**config.mk**
```make
export PLATFORM = asap7
export DESIGN_NAME = vending_machine_param
export DESIGN_NICKNAME = d
export VERILOG_FILES = /design/src/rtl/vending_machine_param.sv
export SDC_FILE = /design/constraint.sdc
export NUM_CORES = 1
export LEC_CHECK = 0
export ABC_AREA = 1
export ABC_CLOCK_PERIOD_IN_PS = 390
export BUFFER_PORTS_ARGS = -buffer_cell BUFx2_ASAP7_75t_R
export CORE_UTILIZATION = 23
export CORNER = BC
export CTS_CLUSTER_DIAMETER = 40
export DETAILED_ROUTE_END_ITERATION = 8
export PLACE_DENSITY = 0.46
export SLEW_MARGIN = 20
export SYNTH_ARGS = -nofsm -noshare
export SYNTH_HDL_FRONTEND = slang
export SYNTH_SLANG_ARGS = --single-unit
```
**constraint.sdc**
```tcl
# times in ps, capacitances in fF
create_clock -name clock -period 390 [get_ports clock]
set_input_delay 39 -clock clock [delete_from_list [all_inputs] [get_ports clock]]
set_output_delay 39 -clock clock [all_outputs]
set_load 2 [all_outputs]
```
**src/rtl/vending_machine_param.sv**
```systemverilog
// vending_machine_param
// Parametrised vending-machine controller. It keeps all money in 5rs units
// and accepts 5rs and 10rs coins, rejecting any coin that would overflow the
// credit register. It supports N one-hot item selections with a per-item
// price table, plus cancel/refund, and returns change serially as one 5rs
// coin per cycle.
module vending_machine_param #(
    parameter int NUM_ITEMS = 4,
    parameter int CREDIT_W  = 4,
    parameter logic [NUM_ITEMS*CREDIT_W-1:0] PRICE_TABLE = {4'd6, 4'd5, 4'd4, 4'd3},
    localparam int IDX_W = (NUM_ITEMS > 1) ? $clog2(NUM_ITEMS) : 1
) (
    input  logic                 clock,
    input  logic                 reset_n,
    input  logic [NUM_ITEMS-1:0] item_sel,
    input  logic                 five_in,
    input  logic                 ten_in,
    input  logic                 cancel,
    output logic                 dispense,
    output logic [IDX_W-1:0]     item_out,
    output logic                 five_out,
    output logic                 coin_reject,
    output logic [CREDIT_W-1:0]  credit,
    output logic                 busy
);

    localparam logic [CREDIT_W:0] MAX_CREDIT = {1'b0, {CREDIT_W{1'b1}}};

    typedef enum logic [1:0] {
        S_IDLE    = 2'd0,
        S_COLLECT = 2'd1,
        S_VEND    = 2'd2,
        S_CHANGE  = 2'd3
    } state_t;

    state_t                r_state;
    state_t                w_state_nxt;
    logic [CREDIT_W-1:0]   r_credit;
    logic [CREDIT_W-1:0]   w_credit_nxt;
    logic [CREDIT_W-1:0]   r_change;
    logic [CREDIT_W-1:0]   w_change_nxt;
    logic [IDX_W-1:0]      r_item;
    logic [IDX_W-1:0]      w_item_nxt;
    logic                  r_coin_reject;
    logic                  w_coin_reject_nxt;

    // Coin and selection decode signals
    logic [1:0]            w_coin_val;
    logic                  w_coin_present;
    logic [CREDIT_W:0]     w_coin_sum;
    logic                  w_coin_fits;
    logic                  w_sel_onehot;
    logic [IDX_W-1:0]      w_sel_idx;
    logic [CREDIT_W-1:0]   w_sel_price;
    logic                  w_sel_valid;
    logic                  w_sel_afford;

    // Coin value in 5rs units; both coins at once is treated as no value
    always_comb begin
        w_coin_present = five_in | ten_in;
        w_coin_val     = 2'd0;
        if (five_in && !ten_in) begin
            w_coin_val = 2'd1;
        end else if (ten_in && !five_in) begin
            w_coin_val = 2'd2;
        end
        // One extra bit so an overflowing sum is visible before truncation
        w_coin_sum  = {1'b0, r_credit} + {{(CREDIT_W-1){1'b0}}, w_coin_val};
        w_coin_fits = (w_coin_val != 2'd0) && (w_coin_sum <= MAX_CREDIT);
    end

    // Selection decode: index and price of the selected item, valid only if one-hot and priced
    always_comb begin
        // NOTE: every signal assigned in a combinational block gets a default
        // first, so no path leaves it unassigned and no latch is inferred.
        w_sel_idx   = '0;
        w_sel_price = '0;
        for (int i = 0; i < NUM_ITEMS; i++) begin
            if (item_sel[i]) begin
                w_sel_idx   = IDX_W'(i);
                w_sel_price = PRICE_TABLE[i*CREDIT_W +: CREDIT_W];
            end
        end
        w_sel_onehot = $onehot(item_sel);
        w_sel_valid  = w_sel_onehot && (w_sel_price != '0);
        w_sel_afford = w_sel_valid && (r_credit >= w_sel_price);
    end

    // State and datapath registers
    always_ff @(posedge clock or negedge reset_n) begin
        if (!reset_n) begin
            r_state       <= S_IDLE;
            r_credit      <= '0;
            r_change      <= '0;
            r_item        <= '0;
            r_coin_reject <= 1'b0;
        end else begin
            // NOTE: sequential state uses non-blocking assignments so every
            // register samples the pre-edge values, independent of statement order.
            r_state       <= w_state_nxt;
            r_credit      <= w_credit_nxt;
            r_change      <= w_change_nxt;
            r_item        <= w_item_nxt;
            r_coin_reject <= w_coin_reject_nxt;
        end
    end

    // Next-state and datapath update; any coin present is rejected unless a branch accepts it
    always_comb begin
        w_state_nxt       = r_state;
        w_credit_nxt      = r_credit;
        w_change_nxt      = r_change;
        w_item_nxt        = r_item;
        w_coin_reject_nxt = w_coin_present;

        case (r_state)
            S_IDLE: begin
                // Cancel and selections are meaningless with no credit
                if (w_coin_fits) begin
                    w_credit_nxt      = w_coin_sum[CREDIT_W-1:0];
                    w_coin_reject_nxt = 1'b0;
                    w_state_nxt       = S_COLLECT;
                end
            end

            S_COLLECT: begin
                if (cancel) begin
                    w_change_nxt = r_credit;
                    w_credit_nxt = '0;
                    w_state_nxt  = (r_credit != '0) ? S_CHANGE : S_IDLE;
                end else if (w_sel_afford) begin
                    // Uses registered credit: a coin on this edge is rejected, not counted
                    w_item_nxt   = w_sel_idx;
                    w_change_nxt = r_credit - w_sel_price;
                    w_credit_nxt = '0;
                    w_state_nxt  = S_VEND;
                end else if (w_coin_fits) begin
                    w_credit_nxt      = w_coin_sum[CREDIT_W-1:0];
                    w_coin_reject_nxt = 1'b0;
                end
            end

            S_VEND: begin
                w_state_nxt = (r_change != '0) ? S_CHANGE : S_IDLE;
            end

            S_CHANGE: begin
                // One 5rs coin leaves per cycle; the last one returns us to IDLE
                if (r_change <= CREDIT_W'(1)) begin
                    w_change_nxt = '0;
                    w_state_nxt  = S_IDLE;
                end else begin
                    w_change_nxt = r_change - CREDIT_W'(1);
                end
            end

            default: begin
                w_state_nxt = S_IDLE;
            end
        endcase
    end

    // Moore outputs decoded from state; registered values passed straight through
    always_comb begin
        dispense    = (r_state == S_VEND);
        five_out    = (r_state == S_CHANGE);
        busy        = (r_state == S_VEND) || (r_state == S_CHANGE);
        item_out    = r_item;
        coin_reject = r_coin_reject;
        credit      = r_credit;
    end

endmodule
```
### Word level (Yosys, flattened, before mapping)

Cells that the tools add are included.

| storage, ports and cells | value |
|---|---|
| bits in registers | 13 |
| output and inout bits | 10 |
| word-level logic and storage cells | 69 |

| operators by class | value |
|---|---|
| reductions and logical operators | 18 |
| $lt $le $gt $ge | 3 |
| eq/ne operators | 7 |
| mux-type cells | 28 |
| $add $sub $neg | 6 |
| bitwise gates (word level) | 2 |

Operators by type and width:

| operator | count |
|---|---|
| $mux W4 | 9 |
| $mux W2 | 11 |
| $pmux W4 S2 | 2 |
| $reduce_bool A4 Y1 | 3 |
| $pmux W2 S4 | 1 |
| $reduce_and A3 Y1 | 2 |
| $reduce_bool A2 Y1 | 3 |
| $add A4 B2 Y5 | 1 |
| $le A5 B4 Y1 const B | 1 |
| $logic_and A1 B1 Y1 | 5 |
| $add A1 B1 Y2 | 2 |
| $eq A2 B2 Y1 const B | 2 |
| $ge A4 B4 Y1 | 1 |
| $le A4 B1 Y1 const B | 1 |
| $mux W1 | 4 |
| $sub A4 B1 Y4 const B | 1 |
| $sub A4 B4 Y4 | 1 |
| $add A2 B2 Y3 | 1 |
| $eq A3 B1 Y1 const B | 1 |
| $ne A3 B3 Y1 const B | 1 |
| $eq A2 B1 Y1 const B | 1 |
| $logic_not A1 Y1 | 2 |
| $logic_not A2 Y1 | 1 |
| $ne A2 B1 Y1 const B | 1 |
| 6 further kinds | 6 |

### Logic depth before layout (Yosys ltp)

Gate-level depths: netlist of the first run.

| depth | value |
|---|---|
| depth after elaboration | 11 |
| depth in mapped cells | 12 |

### Worst setup path before layout of the first run

OpenSTA, ideal clock, no wires.

| timing | value |
|---|---|
| path type | input to register |
| start point | input item_sel[2] |
| end point | register r_change[2] |
| required time | 375.0 ps |
| slack | 175.3 ps |
| cell stages on the path | 10 |
| arrival | 199.8 ps |
| setup time | 15.0 ps |
| cell sequence | BUFx6f > OR2x2 > NAND3x2 > FAx1 > OR4x1 > AND3x1 > AO21x1 > OAI21x1 > NAND2x1 > NAND2x1 |

| between the ends | value |
|---|---|
| word-level cells in the longest chain between the ends | 7 |

RTL lines:

| what | RTL line | RTL |
|---|---|---|
| start, declared | 15 | `input logic [NUM_ITEMS-1:0] item_sel,` |
| $add A1 B1 Y2 (implied by the code) / $mux W4 (equally long branches) | 84, 79 |  |
| $add A2 B2 Y3 (implied by the code) / $mux W4 (equally long branches) | 84, 79 |  |
| $eq A3 B1 Y1 / $reduce_bool A4 Y1 (equally long branches) | 84, 85 |  |
| $logic_and A1 B1 Y1 | 85 | `w_sel_valid = w_sel_onehot && (w_sel_price != '0);` |
| $logic_and A1 B1 Y1 | 86 | `w_sel_afford = w_sel_valid && (r_credit >= w_sel_price);` |
| $ne A3 B3 Y1 (no source line) | n/a |  |
| $reduce_and A2 Y1 (no source line) | n/a |  |
| end signal, assigned | 102 | `r_change <= w_change_nxt;` |
| end, declared | 40 | `logic [CREDIT_W-1:0] r_change;` |

Several ways; a longest one is shown, not always the timed one. The select of a mux whose other input is x is not followed.
A chain may end at the register's enable or synchronous reset.

### Worst setup path in the final report of the first run

| timing | value |
|---|---|
| start point | register r_credit[0], in the netlist credit[0] |
| end point | register r_change[2] |

| between the ends | value |
|---|---|
| word-level cells in the longest chain between the ends | 4 |

RTL lines:

| what | RTL line | RTL |
|---|---|---|
| start, declared | 38 | `logic [CREDIT_W-1:0] r_credit;` |
| start signal, assigned | 101 | `r_credit <= w_credit_nxt;` |
| $sub A4 B4 Y4 / $ge A4 B4 Y1 (equally long branches) | 134, 86 |  |
| $mux W4 / $logic_and A1 B1 Y1 (equally long branches) | 131, 86 |  |
| $mux W4 / $ne A3 B3 Y1 (equally long branches) | n/a |  |
| $pmux W4 S2 / $reduce_and A2 Y1 (equally long branches) | n/a |  |

Several ways; a longest one is shown, not always the timed one. The select of a mux whose other input is x is not followed.

==> results of run 1 <==
-- worst paths after layout --
kind	from	end	slack, ps	depth (start not counted)
setup / recovery	credit[0]	r_change[2]	176	8
hold / removal	reset_n	r_change[1]	9	1
setup reg to reg	credit[0]	r_change[2]	176	8
hold reg to reg	item_out[0]	item_out[0]	50	3
max in group asynchronous	reset_n	credit[3]	370	1
min in group clock	ten_in	coin_reject	21	3
-- layout by cell type (no fill, tap or decap), types with 2 or more instances in the layout --
| master | Yosys | routed |
|---|---|---|
| DFFASRHQNx1 | 13 | 13 |
| XOR2x2 | 3 | 3 |
| TIEHIx1 | 1 | 13 |
| OAI21x1 | 12 | 12 |
| AND3x1 | 6 | 6 |
| AOI21x1 | 14 | 14 |
| NAND3x1 | 2 | 2 |
| INVx2 | 5 | 5 |
| NAND2x1 | 27 | 27 |
| BUFx2 | 3 | 22 |
| AO22x1 | 2 | 2 |
| NOR2x1 | 20 | 20 |
| INVx1 | 22 | 22 |
| XNOR2x2 | 3 | 3 |
| AO21x1 | 9 | 9 |
| AND2x2 | 3 | 3 |
-- metal layers --
metal | vias up | part of all wire [%]
M7 | - | 0
M6 | 0 | 0
M5 | 0 | 3.6
M4 | 9 | 6.0
M3 | 51 | 46
M2 | 679 | 45
M1 | 550 | -
-- cell type report --
type	instances	area, sq um	share of cell area (%)
multi-input cells	114	12.1	53.8
flip-flops and latches	13	4.93	21.9
well taps	66	1.92	8.57
inverters	28	1.36	6.04
repair buffers	18	1.31	5.84
tie cells	13	0.569	2.53
clock buffers	4	0.292	1.30
-- power by group --
group	total (mW)	switching [mW]	internal [mW]
logic	0.281	0.163	0.118
registers	0.115	0.0339	0.0813
clock network	0.0314	0.0177	0.0137
-- through the flow --
stage	util (%)	cell area (sq um)	setup slack, ps	cells
after global routing	27.8	22.5	165	256
after global placement	27.4	22.2	155	252
after detailed placement	27.4	22.2	153	252
after CTS	27.8	22.5	175	256
final	27.8	22.5	176	256
after floorplan	-	19.7	175	175
-- cells in the mapped netlist, drive strengths merged, types with 2 or more instances --
master	instances
BUF	7
AND2	4
AO22	2
NAND2	28
OAI21	12
XNOR2	3
AND3	6
AO21	9
NAND3	3
DFFASRHQN	13
NOR2	21
AOI21	14
INV	28
XOR2	3
-- flip-flops by register name, indices dropped and copies added, names as in the netlist --
signal	count
item_out	2
credit	4
r_change	4
coin_reject	1
r_state	2
-- cell families (layout without fill, tap and decap cells) --
logic type                 count (synthesis)  after routing  synth area share [%]
other                                      1             13                 0.228
DFF                                       13             13                  25.7
buffers and inverters                     35             50                  11.0
and+or+nand+nor                           67             67                  33.9
AOI/OAI and AO/OA                         40             40                  23.1
adders and majority gates                  1              1                  1.07
xor gates and xnor gates                   6              6                  5.03
==> results.cfg, run 1 <==
[status]
status = finished, final reports clean

[placement]
hpwl_um = 301
place_congestion = 0.518
port_buffers = 18

[critical_path]
crit_required_ps = 409
crit_chain = NAND3x2 -> FAx1 -> OR4x1 -> AND3x1 -> AO21x1 -> OAI21x1 -> NAND2x1 -> NAND2x1
path_buf_inv = 0
worstSetupEndpointType = flip-flop
path_max_fanout = 4
critPathTopFamily = simple AND/OR/NAND/NOR gates
crit_top_cell = NAND2x1
startpoint_type = flip-flop
cp_slowest_cell = DFFASRHQNx1
critPathMaxStageDelay_ps = 63
critPathKind = reg2reg
critPathArrivalTime_ps = 233

[clocking]
cts_setup_buffers = 0
root_buffer = BUFx2
holdBufCountCts = 0
clk_latency_ps = 31
cts_inserted_buffers = 3
htreeDepth = 1
cts_sinks = 13
cts_resized = 0
cts_tree = built
clockBufferDepth = 2
cts.reportedPaths.clkPinSlew_ps = 20

[routing]
wl_m2_um = 163
wl_m3_um = 167
drt_iter0_drc = 16
wl_per_cell_um = 1.43
avgViaCountPerCell = 5.04
drtPass1Iterations = 2
drc = 0
wl_um = 366
vias = 1289
m4_length_um = 22
final_antenna_net_count = 0

[floorplanning]
start_util_pct = 23.7
dieWidth_um = 11.1
rows = 33
io_pins = 19
core_area_sq_um = 80.8
chipHeight_um = 11.1
fp.dieArea_sq_um = 124

[grt]
use_m3_pct = 7.34
grt_pass1_wl_um = 621
grt_use_total_pct = 3.96
grt_overflow = 0
grt_max_degree = 14
grt_use_m2_pct = 9.73
grt.busiest_layer = M2
grt_pass1_vias = 1307
use_m4_pct = 0.718

[timing]
max_freq_mhz = 4680
setup_viol_count_final = 0
slew_headroom_pct = 81.4
slew_viol_final = 0
worst_pin_slew_ps = 59.6
finalHoldViolations = 0
clock_skew_ps = 2.54
min_period_ps = 214
whs_ps = 8.89
fin_crit_sh_pct = 54.8
fin_setup_tns_ps = 0
grt_setup_unrepaired = no

[power_and_ir_drop]
power.density_mw_per_mm2 = 19000
leakage_nw = 11.2
power_uw = 427
vdd_drop_max_mv = 2.22

[finish]
layout-drive-gt1-share_pct = 23.2
fin_nets = 201
fillers = 397
syn_to_final_growth_pct = 17.3
diodes = 0

[worst_hold_path]
hp-class = in2async

[flow_run]
drv_cap = 0

[logic_synthesis]
synth-async-reset-ratio_pct = 100
synthTopCellsByArea = DFFASRHQNx1, NAND2x1, NOR2x1, AOI21x1, OAI21x1
ys_warn_count = 1
synthCells = 163
netlist_area_sq_um = 19.1
synth_top_area_share_pct = 25.7
synth_top_area_cell = DFFASRHQNx1
ys_types = 32
avgSynthCellArea_sq_um = 0.117
synth_seq_cells = 13
ys.flop_type = DFFASRHQNx1
synth_seq_area_share_pct = 25.7
Power figures use the tool's default switching activity.
==> run 2, diff against run 1 <==
--- a/config.mk
+++ b/config.mk
@@ -6,7 +6,7 @@
 export NUM_CORES = 1
 export LEC_CHECK = 0
 export ABC_AREA = 1
-export ABC_CLOCK_PERIOD_IN_PS = 390
+export ABC_CLOCK_PERIOD_IN_PS = 200
 export BUFFER_PORTS_ARGS = -buffer_cell BUFx2_ASAP7_75t_R
 export CORE_UTILIZATION = 23
 export CORNER = BC
==> constraint.sdc (replaced) <==
# times in ps, capacitances in fF
create_clock -name clock -period 200 [get_ports clock]
set_input_delay 20 -clock clock [delete_from_list [all_inputs] [get_ports clock]]
set_output_delay 20 -clock clock [all_outputs]
set_load 2 [all_outputs]
==> run 2 against run 1 <==
Compared with the run above: cell area is 11% higher; worst hold slack worse by 6.8 ps; final cell count is 11% higher; clock power is 94% higher; die area stayed put; worst setup slack worse by 180 ps; utilization is 3.1 points higher; via count is 11% higher; power is 110% higher; register-to-register slack worse by 180 ps; maximum frequency is 7.5% higher; first-iteration DRC count is 75% higher; critical endpoint unchanged; largest cell class unchanged.
==> results.cfg, run 2 (synthesized netlist as in run 1, its figures left out) <==
[status]
status = finished, final reports clean

[routing]
wl_per_cell_um = 1.37
wl_m2_um = 177
drt_iter0_drc = 28
wl_um = 387
drtPass1Iterations = 3
wl_m3_um = 178
m4_length_um = 19
vias = 1435
final_antenna_net_count = 0
avgViaCountPerCell = 5.07
drc = 0

[timing]
finalHoldViolations = 0
setup_viol_count_final = 0
clock_skew_ps = 1.82
slew_viol_final = 0
fin_crit_sh_pct = 99.3
slew_headroom_pct = 84.0
worst_pin_slew_ps = 51.2
min_period_ps = 199
max_freq_mhz = 5030
grt_setup_unrepaired = yes
postLayoutSetupSlackWorst_ps = 1.33

[floorplanning]
chipHeight_um = 11.1
start_util_pct = 23.7
core_area_sq_um = 80.8
fp.dieArea_sq_um = 124
io_pins = 19
dieWidth_um = 11.1
rows = 33

[power_and_ir_drop]
leakage_nw = 13.5
power.density_mw_per_mm2 = 36700
intPower_uw = 482
switchingPower_uw = 434
vdd_drop_max_mv = 4.81
pwr-share-comb_pct = 71.1
swShare_pct = 47.4
power.share.sequential_pct = 22.3
clkPwrFrac_pct = 6.7

[finish]
diodes = 0
fin_nets = 228
syn_to_final_growth_pct = 30.4
finish.utilization_pct = 30.9
layout-drive-gt1-share_pct = 32.7
final_common_cell = NAND2x1
final_cell_mix = NAND2x1, BUFx2, INVx1, BUFx3, NOR2x1

[grt]
grt_overflow = 0
grt_use_total_pct = 4.12
grt_pass1_vias = 1348
grt_pass1_wl_um = 646
grt_max_degree = 14

[clocking]
cts.reportedPaths.clkPinSlew_ps = 19
clockBufferDepth = 2
clk_latency_ps = 31
htreeDepth = 1
cts_inserted_buffers = 3
cts_sinks = 13
root_buffer = BUFx2
cts_tree = built
cts_resized = 0

[placement]
pre_cts_ws_ps = -3.19
place_congestion = 0.527
hpwl_um = 328
port_buffers = 18

[flow_run]
drv_cap = 0

[critical_path]
crit_chain = NAND3x2 -> FAx1 -> OR4x1 -> AND3x1 -> AO21x1 -> OAI21x1 -> NAND2x1 -> NAND2x1
cp_slowest_cell = DFFASRHQNx1
crit_required_ps = 219
crit_top_cell = NAND2x1
path_max_fanout = 3
startpoint_type = flip-flop
worstSetupEndpointType = flip-flop
r2r_slack_ps = 1
critPathMaxStageDelay_ps = 58
critPathArrivalTime_ps = 217
critPathKind = reg2reg

[worst_hold_path]
hp-class = in2reg
run 2: cell types whose count changed in the layout (fill, tap and decap cells not counted), sizes merged:
cell / change
BUF: +27
run 2: final cells by class:
class | instances | area (sq um)
fill | 424 | 55.9
tie | 13 | 0.569
tap | 66 | 1.92
clock buffer | 4 | 0.292
timing repair buffer | 45 | 3.82
multi-input combinational | 114 | 12.1
inverter | 28 | 1.36
sequential | 13 | 4.93
run 2: power by group through the flow:
stage	Combinational [mW]	Clock, mW	Sequential, mW
final	0.651	0.0610	0.204
after global routing	0.685	0.0660	0.208
after CTS	0.650	0.0628	0.205
after detailed placement	0.636	0	0.208
after global placement	0.636	0	0.207
after floorplan	0.517	0	0.189
run 2: routing by layer:
| metal | up-vias | GRT usage (%) | part of all wire [%] |
|---|---|---|---|
| M7 | - | 0 | 0 |
| M5 | 0 | 1.39 | 3.1 |
| M6 | 0 | 0 | 0 |
| M2 | 780 | 10.1 | 46 |
| M1 | 604 | - | - |
| M4 | 12 | 1.11 | 4.9 |
| M3 | 39 | 7.54 | 46 |
run 2: path summary, 6_finish.rpt:
| check | cells past startpoint | to | startpoint |
|---|---|---|---|
| max in group asynchronous | 2 | credit[1] | reset_n |
| min in group asynchronous | 2 | item_out[0] | reset_n |
| hold / removal | 3 | coin_reject | five_in |
| setup reg to reg | 8 | r_change[2] | credit[0] |
| setup / recovery | 8 | r_change[2] | credit[0] |
| hold reg to reg | 3 | item_out[1] | item_out[1] |
run 2: repair_timing:
action,CTS,global route
pin swaps,7,1
cloned,0,0
setup buffers,2,2
endpoints found under the setup margin,4,7
hold buffers,2,0
hold endpoints to repair,14,0
run 2: critical path: cells and delay by family, from the launching register on:
| family | cells | cell delay (ps) |
|---|---|---|
| AND/OR/NAND/NOR | 5 | 81 |
| flip-flops | 1 | 58 |
| AO/OA/AOI/OAI | 2 | 26 |
| adder cells (fa/ha/maj) | 1 | 19 |
run 2: stage by stage:
stage	cells	TNS, ps	hold WS (ps)	area [sq um]	power [mW]
2_1_floorplan	175	0	3.10	19.7	0.706
3_3_place_gp	273	-3.92	25.0	24.1	0.843
3_5_place_dp	273	-5.84	24.9	24.1	0.843
4_1_cts	281	-0.173	1.17	24.8	0.918
5_1_grt	283	-34.6	1.49	25.0	0.959
6_report	283	0	2.07	25.0	0.916
==> run 3, diff against run 2 <==
--- a/config.mk
+++ b/config.mk
@@ -8,11 +8,12 @@
 export ABC_AREA = 1
 export ABC_CLOCK_PERIOD_IN_PS = 200
 export BUFFER_PORTS_ARGS = -buffer_cell BUFx2_ASAP7_75t_R
-export CORE_UTILIZATION = 23
+export CORE_UTILIZATION = 58
 export CORNER = BC
 export CTS_CLUSTER_DIAMETER = 40
 export DETAILED_ROUTE_END_ITERATION = 8
-export PLACE_DENSITY = 0.46
+export PLACE_DENSITY = 0.86
+export SETUP_SLACK_MARGIN = 40.0
 export SLEW_MARGIN = 20
 export SYNTH_ARGS = -nofsm -noshare
 export SYNTH_HDL_FRONTEND = slang
==> run 3 against run 2 <==
Compared with the run above: cell area increased by 0.41%; die area decreased by 52%; utilization increased by 51 points; register-to-register slack about the same; worst hold slack improved by 0.13 ps; non-clock buffer count increased by 5; critical path depth unchanged; sequential power about the same; combinational power increased by 11%; highest routed layer unchanged.
==> results.cfg, run 3 (synthesized netlist as in run 1, its figures left out) <==
[critical_path]
reg2reg_from = credit[0]
r2r_slack_ps = 0.6
critPathMaxStageDelay_ps = 58
critPathTopFamily = simple AND/OR/NAND/NOR gates
crit_top_cell = NAND2x1
cp_slowest_cell = DFFASRHQNx1
startpoint_type = flip-flop
r2r_end = r_change[2]
crit_chain = NAND3x2 -> FAx1 -> OR4x1 -> AND3x1 -> AO21x1 -> OAI21x1 -> NAND2x1 -> NAND2x1
critPathArrivalTime_ps = 217
crit_required_ps = 218
path_buf_inv = 0
critPathKind = reg2reg
path_max_fanout = 3
worstSetupEndpointType = flip-flop
r2r_cells = 8

[timing]
finalHoldViolations = 0
slew_headroom_pct = 86.0
slew_viol_final = 0
max_freq_mhz = 5010
whs_ps = 2.20
grt_setup_unrepaired = yes
clock_skew_ps = 1.93
min_period_ps = 199
worst_pin_slew_ps = 44.7
fin_crit_sh_pct = 99.7
setup_viol_count_final = 0

[placement]
place_congestion = 0.508
dp.cells = 246
port_buffers = 18
placed_cell_area_sq_um = 23.4
hpwl_um = 306

[finish]
fin_cells = 262
seq_area_sq_um = 4.93
diodes = 0
fin_nets = 233
fillers = 149
final_common_cell = BUFx3
fin_area_sq_um = 25.1
finish.utilization_pct = 81.9
syn_to_final_growth_pct = 30.9
layout-drive-gt1-share_pct = 36.0
final_cell_mix = BUFx3, NAND2x1, INVx1, BUFx2, NOR2x1
multi_input_area_sq_um = 12.2

[flow_run]
drv_cap = 0

[floorplanning]
dieWidth_um = 7.75
rows = 20
chipHeight_um = 7.75
fp.dieArea_sq_um = 60.0
io_pins = 19
core_area_sq_um = 30.6
start_util_pct = 62.5

[routing]
drtPass1Iterations = 2
final_antenna_net_count = 0
wl_m2_um = 139
avgViaCountPerCell = 5.84
drt_iter0_drc = 14
wl_m3_um = 198
wl_per_cell_um = 1.44
m4_length_um = 32
vias = 1531
drc = 0
wl_um = 378

[power_and_ir_drop]
leakage_nw = 14.2
power.density_mw_per_mm2 = 39500
power_uw = 991
vdd_drop_max_mv = 25.0

[clocking]
cts_inserted_buffers = 3
clockBufferDepth = 2
cts.reportedPaths.clkPinSlew_ps = 18
cts_sinks = 13
cts_tree = built
root_buffer = BUFx2
htreeDepth = 1
clk_latency_ps = 30

[grt]
grt_use_total_pct = 8.18
grt_pass1_wl_um = 640
grt_pass1_vias = 1514
grt_max_degree = 14
grt_overflow = 0

[worst_hold_path]
hp-class = in2async

[status]
status = finished, final reports clean
==> run 3: layout make-up <==
cell class / count / share of cell area, %
clock buffer: 4 / 1.16
timing repair buffer: 50 / 17.9
tap: 40 / 4.65
sequential: 13 / 19.7
multi-input combinational: 114 / 48.6
inverter: 28 / 5.70
tie: 13 / 2.27
==> run 3: layer usage <==
layer / share of wire [%] / vias up / track usage [%]
M1: - / 615 / -
M2: 37 / 831 / 17.5
M3: 52 / 77 / 18.3
M4: 8.5 / 8 / 1.33
M5: 2.1 / 0 / 2.22
M6: 0 / 0 / 0
M7: 0 / - / 0
==> run 3: metrics by stage <==
stage,setup WS [ps],TNS (ps)
finish,0.563,0
global route,-5.33,-5.33
CTS,0.865,0
detailed placement,-3.51,-3.51
global placement,2.12,0
floorplan,0.724,0
==> run 3: report_power, final <==
| part | internal [mW] | switching [mW] | total (mW) | leakage, nW |
|---|---|---|---|---|
| clock | 0.0266 | 0.0322 | 0.0588 | 0.174 |
| combinational | 0.349 | 0.375 | 0.725 | 12.5 |
| sequential | 0.159 | 0.0485 | 0.207 | 1.48 |
| total | 0.535 | 0.456 | 0.991 | 14.2 |
==> run 3: timing repair <==
action / 4_1_cts / 5_1_grt
gates resized for setup: 3 / 8
endpoints found under the hold margin: 13 / 0
hold buffers: 1 / 0
setup endpoints to repair: 15 / 17
pin swaps: 12 / 4
setup buffers: 10 / 1
==> run 3: worst max-delay path by stage <==
stage | slack (ps) | from | cells after the start | end
finish | 0.6 | credit[0] | 8 | r_change[2]
detailed placement | -4 | item_sel[2] | 10 | r_change[2]
global placement | 2 | item_sel[2] | 10 | r_change[2]
global route | -5 | credit[0] | 8 | r_change[2]
CTS | 0.9 | credit[0] | 8 | r_change[2]
floorplan | 0.7 | credit[0] | 8 | r_change[2]
